<file path="src/rtl/ahb_bus_arbiter.sv">
// Two-master AHB-lite arbiter (CPU = master 0, DMA = master 1).
// Grants change only on hready cycles and only when the owner is idle.
// A hold counter forces a handover to a waiting master after 64 idle-gapped cycles.
// Address phase is muxed by the current owner and write data by the data-phase owner.
module ahb_bus_arbiter (
   input  logic        clk,
   input  logic        hreset_n,
   // request / grant
   input  logic        cpu_req,
   input  logic        dma_req,
   output logic        cpu_ack,
   output logic        dma_ack,
   // master 0 (CPU)
   input  logic [23:0] m0_haddr,
   input  logic        m0_hwrite,
   input  logic [2:0]  m0_hburst,
   input  logic [1:0]  m0_htrans,
   input  logic [7:0]  m0_hwdata,
   // master 1 (DMA)
   input  logic [23:0] m1_haddr,
   input  logic        m1_hwrite,
   input  logic [2:0]  m1_hburst,
   input  logic [1:0]  m1_htrans,
   input  logic [7:0]  m1_hwdata,
   // slave side
   output logic [23:0] haddr,
   output logic        hwrite,
   output logic [2:0]  hburst,
   output logic [1:0]  htrans,
   output logic [7:0]  hwdata,
   input  logic        hready,
   input  logic        hresp,
   input  logic [7:0]  hrdata,
   // shared response path back to both masters
   output logic        m_hready,
   output logic        m_hresp,
   output logic [7:0]  m_hrdata,
   // debug
   output logic [1:0]  owner
);

   localparam int unsigned AW = 24;
   localparam int unsigned DW = 8;
   localparam int unsigned CW = 6;

   localparam logic [1:0] G_NONE = 2'b00;
   localparam logic [1:0] G_CPU  = 2'b01;
   localparam logic [1:0] G_DMA  = 2'b10;

   localparam logic [1:0] HT_IDLE = 2'b00;

   localparam logic [CW-1:0] HOLD_MAX = {CW{1'b1}};

   // last_served encoding
   localparam logic LS_CPU = 1'b0;
   localparam logic LS_DMA = 1'b1;

   logic [1:0]    state_q;
   logic [1:0]    state_d;
   logic [1:0]    d_owner_q;
   logic [1:0]    d_owner_d;
   logic [CW-1:0] hold_cnt_q;
   logic          last_served_q;

   logic          own_req;
   logic          own_idle;
   logic          oth_req;
   logic [1:0]    oth_state;
   logic          force_handover;

   // State register; acks are registered copies of the next state
   always_ff @(posedge clk or negedge hreset_n) begin
      if (!hreset_n) begin
         state_q <= G_NONE;
         cpu_ack <= 1'b0;
         dma_ack <= 1'b0;
      end else begin
         state_q <= state_d;
         cpu_ack <= (state_d == G_CPU);
         dma_ack <= (state_d == G_DMA);
      end
   end

   // Next-state logic: arbitration in G_NONE, release/handover when owner idle
   always_comb begin
      state_d        = state_q;
      own_req        = 1'b0;
      own_idle       = 1'b0;
      oth_req        = 1'b0;
      oth_state      = G_NONE;
      force_handover = 1'b0;

      case (state_q)
         G_CPU: begin
            own_req   = cpu_req;
            own_idle  = (m0_htrans == HT_IDLE);
            oth_req   = dma_req;
            oth_state = G_DMA;
         end
         G_DMA: begin
            own_req   = dma_req;
            own_idle  = (m1_htrans == HT_IDLE);
            oth_req   = cpu_req;
            oth_state = G_CPU;
         end
         default: ;
      endcase

      force_handover = (hold_cnt_q == HOLD_MAX) && oth_req && own_idle;

      if (hready) begin
         if (state_q == G_NONE) begin
            if (cpu_req && dma_req) begin
               state_d = (last_served_q == LS_DMA) ? G_CPU : G_DMA;
            end else if (cpu_req) begin
               state_d = G_CPU;
            end else if (dma_req) begin
               state_d = G_DMA;
            end
         end else if ((state_q != G_CPU) && (state_q != G_DMA)) begin
            // unreachable encoding: recover to no grant
            state_d = G_NONE;
         end else if (own_idle && (!own_req || force_handover)) begin
            state_d = oth_req ? oth_state : G_NONE;
         end
      end
   end

   // Address-phase mux from the current owner
   always_comb begin
      haddr  = '0;
      hwrite = 1'b0;
      hburst = '0;
      htrans = HT_IDLE;
      case (state_q)
         G_CPU: begin
            haddr  = m0_haddr;
            hwrite = m0_hwrite;
            hburst = m0_hburst;
            htrans = m0_htrans;
         end
         G_DMA: begin
            haddr  = m1_haddr;
            hwrite = m1_hwrite;
            hburst = m1_hburst;
            htrans = m1_htrans;
         end
         default: ;
      endcase
   end

   // Next data-phase owner: only NONSEQ/SEQ transfers carry a data phase
   always_comb begin
      d_owner_d = G_NONE;
      if (htrans[1]) begin
         d_owner_d = state_q;
      end
   end

   // Write-data mux from the data-phase owner
   always_comb begin
      hwdata = '0;
      case (d_owner_q)
         G_CPU:   hwdata = m0_hwdata;
         G_DMA:   hwdata = m1_hwdata;
         default: hwdata = DW'(0);
      endcase
   end

   // Data-phase owner advances only when the slave accepts the transfer
   always_ff @(posedge clk or negedge hreset_n) begin
      if (!hreset_n) begin
         d_owner_q <= G_NONE;
      end else if (hready) begin
         d_owner_q <= d_owner_d;
      end
   end

   // Hold counter: counts accepted cycles of one tenure, saturating, cleared on any grant change
   always_ff @(posedge clk or negedge hreset_n) begin
      if (!hreset_n) begin
         hold_cnt_q <= '0;
      end else if (hready) begin
         if (state_d != state_q) begin
            hold_cnt_q <= '0;
         end else if ((state_q != G_NONE) && (hold_cnt_q != HOLD_MAX)) begin
            hold_cnt_q <= hold_cnt_q + CW'(1);
         end
      end
   end

   // Remember which master was granted last for tie-breaking
   always_ff @(posedge clk or negedge hreset_n) begin
      if (!hreset_n) begin
         last_served_q <= LS_DMA;
      end else if (hready && (state_d != state_q)) begin
         if (state_d == G_CPU) begin
            last_served_q <= LS_CPU;
         end else if (state_d == G_DMA) begin
            last_served_q <= LS_DMA;
         end
      end
   end

   // Response path and debug outputs
   always_comb begin
      m_hready = hready;
      m_hresp  = hresp;
      m_hrdata = hrdata;
      owner    = state_q;
   end

   // address width sanity for the mux above
   logic [AW-1:0] unused_aw;
   always_comb unused_aw = haddr;

endmodule

</file>
<file path="config.mk">
export PLATFORM = ihp-sg13g2
export DESIGN_NAME = ahb_bus_arbiter
export DESIGN_NICKNAME = d
export VERILOG_FILES = /design/src/rtl/ahb_bus_arbiter.sv
export SDC_FILE = /design/constraint.sdc
export NUM_CORES = 1
export LEC_CHECK = 0
export BUFFER_PORTS_ARGS = -buffer_cell sg13g2_buf_1
export CORE_ASPECT_RATIO = 1.1
export CORE_MARGIN = 17
export CORE_UTILIZATION = 38
export DETAILED_ROUTE_END_ITERATION = 10
export PLACE_DENSITY = 0.82
export SYNTH_ARGS = -nofsm -noshare
export SYNTH_HDL_FRONTEND = slang
export SYNTH_SLANG_ARGS = --single-unit
</file>
<file path="constraint.sdc">
create_clock -name clk -period 1.7 [get_ports clk]
set_clock_uncertainty 0.1 [all_clocks]
set_input_delay 0.255 -clock clk [delete_from_list [all_inputs] [get_ports clk]]
set_output_delay 0.255 -clock clk [all_outputs]
set_load 0.05 [all_outputs]
</file>
# [Word-level counts from Yosys, hierarchy flattened]
# Index checks and enable logic that the tools add are counted.
[word_totals] reg_bits=13 latchBits=0 mem_bits_rw=0 romBits=0 output_inout_bits=52 wordCells=58 n_memories=0
[op_classes] n_addsub=1 mul=0 div=0 order_cmp=0 n_eq_ne=11 shifts=0 mux=23 bitwise=0 n_reduce_logical=17
[ops] operator="24-bit case mux with 2 select lines" n=1
[ops] operator="2-bit 2-to-1 mux" n=10
[ops] operator="8-bit case mux with 2 select lines" n=1
[ops] operator="6-bit 2-to-1 mux" n=2
[ops] operator="1-bit case mux with 2 select lines" n=4
[ops] operator="2-bit case mux with 2 select lines" n=2
[ops] operator="1-bit logical AND" n=7
[ops] operator="6-bit by 1-bit adder with 6-bit output (second input constant)" n=1
[ops] operator="2-bit by 1-bit == test with 1-bit output (second input constant)" n=3
[ops] operator="2-bit == test (second input constant)" n=3
[ops] operator="6-bit == test (second input constant)" n=1
[ops] operator="2-bit logical NOT" n=3
[ops] operator="6-bit inequality test (second input constant)" n=1
[ops] operator="3-bit case mux with 2 select lines" n=1
[ops] operator="2-bit nonzero test" n=3
[ops] operator="2-bit AND reduction" n=2
[ops] operator="1-bit 2-to-1 mux" n=2
[ops] operator="2-bit by 1-bit inequality test with 1-bit output (second input constant)" n=1
[ops] operator="2-bit inequality test" n=1
[ops] operator="2-bit inequality test (second input constant)" n=1
[ops] operator="1-bit logical NOT" n=1
[ops] operator="1-bit logical OR" n=1

# [Longest topological paths before layout]
# Gate-level depths: netlist of the first run.
[depth] ltp_word=13 depth_mapped=7 ltp_nobuf=6

# [Worst setup path after synthesis of the first run]
# OpenSTA, ideal clock, no wires.
[synth_path] path_kind="register to register" startpoint="reg state_q[1] (netlist: owner[1])" endpoint="reg hold_cnt_q[2]" setup_time_ps=130 arrival_ps=1186 required_ps=1470 path_slack_ps=283 path_stages_with_launch=8 path_buffers=1 period_less_slack_ps=1417 cell_sequence="dfrbpq_1 buf_8 nor2_1 and2_1 a21o_1 a221oi_1 a21oi_2 nor3_1"
[synth_between] elab_chain_cells=13 word_cells_on_any_way=29
[synth_rtl] item="start: declaration" line_no="58" source="logic [1:0] state_q;"
[synth_rtl] item="start signal: assignment" line_no="78" source="state_q <= state_d;"
[synth_rtl] item="2-bit == test or 2-bit by 1-bit == test with 1-bit output (tied branches)" line_no="93" source="case (state_q)"
[synth_rtl] item="1-bit case mux with 2 select lines" line_no="93"
[synth_rtl] item="1-bit logical AND (2 in series)" line_no="109" source="force_handover = (hold_cnt_q == HOLD_MAX) && oth_req && own_idle;"
[synth_rtl] item="1-bit logical OR" line_no="123" source="end else if (own_idle && (!own_req || force_handover)) begin"
[synth_rtl] item="1-bit logical AND" line_no="123"
[synth_rtl] item="2-bit 2-to-1 mux" line_no="123"
[synth_rtl] item="2-bit 2-to-1 mux" line_no="120" source="end else if ((state_q != G_CPU) && (state_q != G_DMA)) begin"
[synth_rtl] item="2-bit 2-to-1 mux" line_no="112" source="if (state_q == G_NONE) begin"
[synth_rtl] item="2-bit 2-to-1 mux" line_no="111" source="if (hready) begin"
[synth_rtl] item="2-bit inequality test" line_no="184" source="if (state_d != state_q) begin"
[synth_rtl] item="2-bit nonzero test (no source line)"
[synth_rtl] item="2-bit AND reduction (no source line)"
[synth_rtl] item="end signal: assignment" line_no="187" source="hold_cnt_q <= hold_cnt_q + CW'(1);"
[synth_rtl] item="end: declaration" line_no="62" source="logic [CW-1:0] hold_cnt_q;"
# Parallel ways exist; a longest one is shown, timed or not.
# A chain may end at the register's enable or synchronous reset.

# [Final worst setup path of the first run]
[layout_path] startpoint="reg state_q[0] (netlist: owner[0])" endpoint="out hburst[0]"
[layout_between] elab_chain_cells=2 word_cells_on_any_way=3
[layout_rtl] item="2-bit == test or 2-bit by 1-bit == test with 1-bit output (tied branches)" line_no="135" source="case (state_q)"
[layout_rtl] item="3-bit case mux with 2 select lines *" line_no="135"
[layout_rtl] item="end: declaration" line_no="28" source="output logic [2:0] hburst,"
# Every way passes the cells marked *; elsewhere a longest branch is shown, timed or not.

==> results.md, run 1 <==
- Status: completed
- FMAX: ~630 MHz
- Die footprint: 12000 sq um
- Worst Tran Pin Value: about 300 ps
- Hold Crit Start: m1_htrans[1]
- Syn-to-layout area delta: 43.1%
- Final Wtd Congestion: about 0.49
- CTS tree: done
- Io pins: roughly 140
- Vias: around 1700
- Layout net count: between 400 and 500
- Syn avg cell area: 11.3 sq um
- Core Area: 5410 sq um
- Maximum capacitance violations: 0
- FF+latch count, synth: 13
- CTS max path bufs: 2
- WL final: just over 7000 microns
- Total power draw: about 0.0023 W
- Tmin final: about 1600 ps
- Hold Vio Cnt, Final: 0
- Clock sinks: 13
- Commonest cells post-synth: inv_1 (45), a22oi_1 (39), buf_1 (18)
- Cell mode on critical path: buf_1
- Power Dens Cells: approximately 750 nW/um^2
- Placed Cells incl. Taps: approximately 310
- Critical path launch point type: register
- # port buffers: between 100 and 150
- Post-DR wirelength/cell: 23.0 microns
- DRT iter0 DRCs: 84
- Area of the multi-input gates: roughly 1100 sq um
- Seq/Total Area, Yosys: 0.294
- Initial antenna violation count: 0
- Relative slew slack: 0.881
- Top-count cell post-synth: inv_1
- CP Class: reg2out
- Worst skew pair latency: around 170 ps
- Layout cell share with drive strength beyond 1: 0.0667
- Worst Setup SP: owner[0]
- Initial Util: 0.400
- N_taps: 0
- CTS buffer count: 3
- Slowest CP cell: dfrbpq_1
- Post-DP HPWL: between 6000 and 7000 microns
- Worst VDD drop: 4330 uV
- Post-synth top area share: 0.294
- FP Rows: 20
- Non-filler cells, final: approximately 320
- DRC viols: 0
- Total grt overflow: 0
- Die H: roughly 110 microns
- LEAKAGE: between 150 and 200 nW
- Syn nets: 281
- Largest net degree at the start of global routing: 9
- Synth Cell Area: around 2200 sq um
- Vias in the first global route: 1597
- Start of the worst register-to-register path: owner[0]
- Unrepaired setup endpoints after global routing: true
- Critical path required time: 1340 ps
- Worst hold path class: in2reg
- Final slew viol count: 0
- Crit end category: output pin
- # setup viols final: 0
- Vias per cell: roughly 5.4
- Ranking of synthesized cells by area: dfrbpq_1 (29%), a22oi_1 (20%), inv_1 (11%)
- Clk root buf: buf_4
- First-pass GRT wire length: 10300 microns
- Final worst-path cycle share: 0.939
- Total iterations of the first detailed-routing run: 4
- Worst-path cell chain: nor2b_2, buf_1, buf_1, a22oi_1, inv_1, buf_1
- Worst-path clk slew: around 40 ps
- Layout Utilization: 0.573
- Ys Warns: 1
- Gr usage total: 0.0775
- Cells after Synth: ~190
- Netlist cell types: 24
- CTS H-tree depth: 1
- Dominant register cell in the synthesized netlist: dfrbpq_1
- Worst path max stage delay: 270 ps
- Max-fanout violation count: 0
- Final-layout fill cell count: 327
- Area leader, netlist: dfrbpq_1
- Die Width: around 110 microns
- ANT cells: 0
- Remaining antenna violation count: 0
- Data arrival, critical path: around 1200 ps
- Largest fanout on the critical path: 8
- Reg area: between 600 and 700 sq um
==> cell type report <==
type / instances / area share
Sequential cell: 13 / 0.206
Timing Repair Buffer: 139 / 0.334
Multi-Input combinational cell: 114 / 0.366
Clock buffer: 3 / 0.0141
Clock inverter: 1 / 0.00176
Inverter: 45 / 0.0791
==> layer usage <==
| metal | up-vias | wire, microns | GRT usage |
|---|---|---|---|
| Metal1 | 903 | - | - |
| Metal5 | - | 0 | 0 |
| Metal4 | 0 | 194 | 0 |
| Metal2 | 759 | 4100 | 0.216 |
| Metal3 | 47 | 2970 | 0.108 |
==> flip-flops by register name, summed over array words and instances, names as in the netlist <==
name / cells
hold_cnt_q: 6
owner: 2
d_owner_q: 2
dma_ack: 1
cpu_ack: 1
last_served_q: 1
==> logic make-up (layout without fill, tap and decap cells) <==
group           after synthesis  in the layout  synth area share
buf+inv                      64            188             0.185
flops                        13             13             0.294
simple gates                 48             48             0.201
compound gates               66             66             0.320
==> placed cells by master, fill, tap and decap left out <==
| cell | synthesis | routed |
|---|---|---|
| or2_1 | 1 | 1 |
| a221oi_1 | 2 | 2 |
| buf_2 | 0 | 14 |
| nand3_1 | 8 | 8 |
| and3_1 | 2 | 2 |
| nand3b_1 | 1 | 1 |
| nor3_1 | 2 | 2 |
| buf_1 | 18 | 125 |
| o21ai_1 | 8 | 8 |
| nand4_1 | 2 | 2 |
| buf_4 | 0 | 3 |
| and4_1 | 2 | 2 |
| dfrbpq_1 | 13 | 13 |
| nor2b_1 | 4 | 3 |
| and2_1 | 5 | 5 |
| and3_2 | 1 | 1 |
| a21oi_2 | 1 | 1 |
| a22oi_1 | 39 | 39 |
| nor2_1 | 11 | 11 |
| nand2_1 | 7 | 7 |
| a21o_1 | 2 | 2 |
| nor2b_2 | 1 | 2 |
| nand2b_1 | 1 | 1 |
| a21oi_1 | 14 | 14 |
| inv_1 | 45 | 46 |
==> worst max-delay path: cells and delay by family, from the launching register on <==
family	cells	cell delay, ps
compound gates	1	90
buf+inv	4	550
flops	1	270
simple gates	1	150
==> stage by stage <==
stage / TNS, ps / hold WS (ps) / setup slack (ps) / area [sq um]
after floorplan: 0 / 162 / 283 / 2160
final: 0 / 174 / 103 / 3100
after CTS: 0 / 174 / 53.0 / 3070
after global placement: 0 / 186 / 244 / 3020
after global routing: -2.22 / 196 / -2.22 / 3100
after detailed placement: 0 / 190 / 244 / 3020
==> report_power, final <==
part	internal [W]	switching [W]
Clock	0.0000668	0.0000624
Combinational	0.000436	0.00113
Sequential	0.000565	0.0000685
==> path summary, 6_finish.rpt <==
kind	slack [ps]	end	cells past startpoint
worst max-delay path	100	hburst[0]	6
worst min-delay path	170	d_owner_q[1]	3
worst max register to register	290	hold_cnt_q[1]	6
worst min register to register	190	hold_cnt_q[5]	2
max in group asynchronous	940	d_owner_q[0]	2
min in group asynchronous	270	hold_cnt_q[2]	1
==> what timing repair did <==
item,4_1_cts,5_1_grt
hold buffers,0,0
hold endpoints to repair,0,0
setup buffers,0,0
setup endpoints to repair,0,19
resized for setup,0,15
No activity file was read; power rests on OpenSTA's default activity.
==> run 2: changes to the inputs <==
- SETUP_SLACK_MARGIN: not set -> 0.2
==> results.md, run 2 (synthesis results as in run 1) <==
- Die footprint: 12000 sq um (unchanged)
- # setup viols final: 0 (unchanged)
- Commonest non-fill, non-tap cell in the layout: buf_1
- Initial antenna violation count: 0 (unchanged)
- CP Class: reg2out
- Final slew viol count: 0 (unchanged)
- Gate power share: 0.685 (+0.012)
- CTS H-tree depth: 1 (unchanged)
- Relative slew slack: 0.879 (-0.00136)
- Largest net degree at the start of global routing: 9 (unchanged)
- CTS tree: done
- Tmin final: 1410 ps (-184 ps)
- N_taps: 0 (unchanged)
- Worst skew pair latency: 170 ps (about the same)
- Initial Util: 0.400 (unchanged)
- Slowest CP cell: dfrbpq_2
- Data arrival, critical path: 1060 ps (-180 ps)
- Most frequent cells in the layout: buf_1 (105), inv_1 (46), a22oi_1 (39)
- Register name with the most flops: hold_cnt_q
- Layout cell share with drive strength beyond 1: 0.142 (+0.0753)
- Psw: 0.00128 W (+1.4%)
- Hold Crit Start: m1_htrans[1]
- Layout Utilization: 0.588 (+0.0151)
- Vias: 1746 (+2.2%)
- CTS buffer count: 3 (unchanged)
- Worst VDD drop: 4260 uV (-1.6%)
- Worst Tran Pin Value: 303 ps (+3.41 ps)
- Worst Setup SP: owner[0]
- Buffers & Inverters on Critical Path: 4 (unchanged)
- Worst-path clk slew: 40 ps (about the same)
- Setup TNS Final: 0 ps (unchanged)
- DRC viols: 0 (unchanged)
- Status: completed
- Post-DP HPWL: 6240 microns (unchanged)
- Cell mode on critical path: buf_2
- Largest fanout on the critical path: 8 (unchanged)
- Gr usage total: 0.0794 (+0.00185)
- Die Width: 106 microns (unchanged)
- DRT iter0 DRCs: 94 (+12%)
- Largest register FFs: 6 (unchanged)
- Layout net count: 408 (+0.49%)
- Worst-path cell chain: nor2b_2, buf_2, buf_1, a22oi_1, inv_1, buf_2
- Switch share: 0.529 (-0.0133)
- Critical path required time: 1340 ps (about the same)
- Clock power frac: 0.053 (-0.002)
- Cts hold-fix bufs: 0 (unchanged)
- Vias in the first global route: 1613 (+1.0%)
- Crit end category: output pin
- CTS max path bufs: 2 (unchanged)
- Syn-to-layout area delta: 46.9%
- Vias per cell: 5.51 (+1.5%)
- CP top delay family: buffers and inverters
- Critical path launch point type: register
- Unrepaired setup endpoints after global routing: false
- Clk root buf: buf_4
- WL final: 7390 microns (+1.8%)
- Total grt overflow: 0 (unchanged)
- FMAX: 708 MHz (+13%)
- Total iterations of the first detailed-routing run: 4 (unchanged)
- Power Dens Cells: 763 nW/um^2 (+1.3%)
- Start of the worst register-to-register path: hold_cnt_q[1]
- First-pass GRT wire length: 10600 microns (+2.3%)
- Total power draw: 0.00243 W (+4.0%)
- Io pins: 142 (unchanged)
- Max-fanout violation count: 0 (unchanged)
- Maximum capacitance violations: 0 (unchanged)
- Hold WS: 180 ps (+5.92 ps)
- ANT cells: 0 (unchanged)
- Clock sinks: 13 (unchanged)
- Final Wtd Congestion: 0.486 (unchanged)
- Setup WS pre-CTS: 244 ps (unchanged)
- # port buffers: 123 (unchanged)
- FP Rows: 20 (unchanged)
- Worst hold path class: in2reg
- Die H: 113 microns (unchanged)
- Remaining antenna violation count: 0 (unchanged)
- Fin worst setup slack: 287 ps (+184 ps)
- LEAKAGE: 152 nW (-2.0%)
- Final worst-path cycle share: 0.831 (-0.108)
- Hold Vio Cnt, Final: 0 (unchanged)
- Worst path max stage delay: 230 ps (-40 ps)
- Final-layout fill cell count: 324 (-0.92%)
- Post-DR wirelength/cell: 23.3 microns (+1.1%)
- Power Internal: 0.00114 W (+7.0%)
- Core Area: 5410 sq um (unchanged)
- Seq pwr share: 0.262 (-0.010)
run 2: area by class of cell:
type | instances | area, sq um | area share
multi-input combinational | 114 | 1140 | 0.357
timing repair buffer | 141 | 1110 | 0.349
sequential | 13 | 639 | 0.201
inverter | 45 | 245 | 0.0771
clock buffer | 3 | 43.5 | 0.0137
clock inverter | 1 | 5.44 | 0.00171
run 2: per-layer routing:
layer   track usage  routed length, microns  vias up
Metal5            0                       0        -
Metal2        0.222                    4030      788
Metal3        0.109                    3050       53
Metal4            0                     308        0
Metal1            -                       -      905
run 2: path summary, 6_finish.rpt:
kind | to | slack, ps | depth (start not counted)
min in group asynchronous | hold_cnt_q[2] | 270 | 1
setup reg to reg | hold_cnt_q[1] | 350 | 6
setup / recovery | haddr[0] | 290 | 6
hold / removal | d_owner_q[1] | 180 | 3
max in group asynchronous | d_owner_q[0] | 940 | 2
hold reg to reg | hold_cnt_q[5] | 190 | 2
run 2: worst min-delay path, delay by kind of cell:
kind / cells / cell delay (ps)
buffers and inverters: 1 / 70
AND/OR/NAND/NOR: 1 / 40
AO/OA/AOI/OAI: 1 / 40
run 2: per-stage QoR:
step / std cells / area, sq um
floorplan: 191 / 2160
global placement: 311 / 3020
detailed placement: 311 / 3020
CTS: 315 / 3120
global route: 317 / 3180
finish: 317 / 3180
run 2: timing repair:
item | in CTS | in global routing
endpoints found under the setup margin | 29 | 30
setup buffers | 0 | 2
resized for setup | 30 | 13
run 2: power by group through the flow:
| stage | sequential (W) | clock, W | combinational [W] |
|---|---|---|---|
| floorplan | 0.000684 | 0 | 0.00114 |
| global placement | 0.000636 | 0 | 0.00152 |
| detailed placement | 0.000637 | 0 | 0.00153 |
| CTS | 0.000635 | 0.000132 | 0.00161 |
| global route | 0.000646 | 0.000141 | 0.00177 |
| finish | 0.000635 | 0.000129 | 0.00166 |
==> run 3: changes to the inputs <==
- CORE_UTILIZATION: 38 -> 34
- PLACE_DENSITY: 0.82 -> 0.77
- clock period: 1.7 -> 1.14 ns (I/O delays scaled with it)
==> results.md, run 3 (synthesis results as in run 1) <==
- Status: finished with violations
- Failing checks: negative setup slack
- DRC viols: 0 (unchanged)
- Fin worst setup slack: -269 ps (-556 ps)
- Vias in the first global route: 1851 (+15%)
- WL final: 12000 microns (+63%)
- Data arrival, critical path: 1380 ps (+320 ps)
- Largest register FFs: 6 (unchanged)
- Final Instance Area: 4580 sq um (+44%)
- Max-fanout violation count: 0 (unchanged)
- Crit end category: register
- ANT cells: 0 (unchanged)
- Placed cell areas: 3900 sq um (+29%)
- Maximum capacitance violations: 0 (unchanged)
- CTS tree: done
- LEAKAGE: 151 nW (-0.68%)
- Largest fanout on the critical path: 3 (-5)
- Unrepaired setup endpoints after global routing: true
- FMAX: 710 MHz
- Initial antenna violation count: 0 (unchanged)
- Worst VDD drop: 23300 uV (+450%)
- Worst-path clk slew: 50 ps (about the same)
- Hold Vio Cnt, Final: 0 (unchanged)
- CP top delay family: compound AO/OA/AOI/OAI gates
- Total grt overflow: 0 (unchanged)
- Tmin final: between 1000 and 1500 ps
- Vias: 2331 (+34%)
- Worst path max stage delay: 190 ps (-40 ps)
- Io pins: 142 (unchanged)
- Worst hold path class: in2reg
- Hold Crit Depth: 4 (+1)
- # port buffers: 123 (unchanged)
- Final worst-path cycle share: 1.24
- Total power draw: 0.00556 W (+130%)
- Cell mode on critical path: o21ai_1
- CTS H-tree depth: 1 (unchanged)
- Critical path required time: 1110 ps (-230 ps)
- Initial Util: 0.362 (-0.0385)
- FP Rows: 21 (+5.0%)
- CP Class: reg2reg
- Layout cell share with drive strength beyond 1: 0.332 (+0.190)
- N_taps: 0 (unchanged)
- # setup viols final: 49 (+49)
- Remaining antenna violation count: 0 (unchanged)
- CTS buffer count: 3 (unchanged)
- Slowest CP cell: dfrbpq_2
- Cell count along the critical path: 7 (+1)
- Relative slew slack: 0.906 (+0.0264)
- Register name with the most flops: hold_cnt_q
- Clock sinks: 13 (unchanged)
- Critical path launch point type: register
- Worst Reg-to-Reg Cells: 7 (+1)
- Die Width: 110 microns (+3.9%)
- Gr usage total: 0.0967 (+0.0173)
- Die footprint: 13000 sq um (+8.0%)
- Cts hold-fix bufs: 0 (unchanged)
- Die H: 118 microns (+4.0%)
- CTS max path bufs: 2 (unchanged)
- Syn-to-layout area delta: 111%
- Layout net count: 458 (+12%)
- Post-DR wirelength/cell: 32.8 microns (+41%)
- Power Dens Cells: 1210 nW/um^2 (+59%)
- Final Wtd Congestion: 0.540 (+11%)
- Highest routed layer: Metal5
- Metal2 WL: 5950 microns (+48%)
- Most frequent cells in the layout: buf_1 (128), buf_8 (47), a22oi_1 (39), inv_2 (39), a21oi_1 (13)
- Clk root buf: buf_4
- DRT iter0 DRCs: 210 (+120%)
- Worst skew pair latency: 180 ps (about the same)
- Vias per cell: 6.35 (+15%)
- Largest net degree at the start of global routing: 9 (unchanged)
- Worst Tran Pin Value: 237 ps (-66.1 ps)
- Total iterations of the first detailed-routing run: 5 (+1)
- DR WL Metal4: 1730 microns (+460%)
- Commonest non-fill, non-tap cell in the layout: buf_1
- Layout Utilization: 0.765 (+0.177)
- Metal3 WL: 4300 microns (+41%)
- Setup TNS Final: -5920 ps (-5920 ps)
- Core Area: 5980 sq um (+11%)
- Worst-path cell chain: nand4_1, buf_1, o21ai_1, a21oi_1, o21ai_1, nand2_1, nor2b_1
- Final slew viol count: 0 (unchanged)
- Post-DP HPWL: 7340 microns (+17%)
- Buffers & Inverters on Critical Path: 1 (-3)
- First-pass GRT wire length: 13800 microns (+30%)
==> run 3: timing repair <==
action	4_1_cts	5_1_grt
pin swaps	42	40
resized for setup	40	28
setup buffers	13	8
endpoints found under the setup margin	51	53
==> run 3: power breakdown <==
group	total, W	internal, W	switching (W)
clock	0.000211	0.000100	0.000111
sequential	0.000940	0.000855	0.0000850
combinational	0.00441	0.00211	0.00230
total	0.00556	0.00306	0.00250
==> run 3: per-layer routing <==
metal	up-vias	global-route usage
Metal4	8	0.0100
Metal3	233	0.118
Metal1	1010	-
Metal2	1080	0.282
Metal5	-	0
==> run 3: worst paths after layout <==
path | start | endpoint | slack, ps
max in group asynchronous | hreset_n | hold_cnt_q[3] | 540
max | hold_cnt_q[1] | cpu_ack | -270
min in group asynchronous | hreset_n | d_owner_q[1] | 210
min reg2reg | hold_cnt_q[0] | hold_cnt_q[0] | 280
max reg2reg | hold_cnt_q[1] | cpu_ack | -270
min | m1_htrans[1] | d_owner_q[1] | 170
==> run 3: final cells by class <==
cell class | count | area, sq um
Sequential cell | 13 | 648
Clock inverter | 1 | 5.44
Clock buffer | 3 | 43.5
Fill cell | 232 | 1400
Inverter | 45 | 321
Timing Repair Buffer | 191 | 2400
Multi-Input combinational cell | 114 | 1160
==> run 3: metrics by stage <==
step	std cells	hold WS, ps	setup slack (ps)
after global placement	342	204	-17.0
after detailed placement	342	215	-89.9
after global routing	367	191	-318
after floorplan	191	167	-151
after CTS	359	146	-97.9
final	367	172	-269
==> run 3: worst reg2reg max path, stage delays in order, from the launching register on <==
cell,delay (ps)
dfrbpq_2,190
nand4_1,180
buf_1,140
o21ai_1,170
a21oi_1,140
o21ai_1,150
nand2_1,130
nor2b_1,100
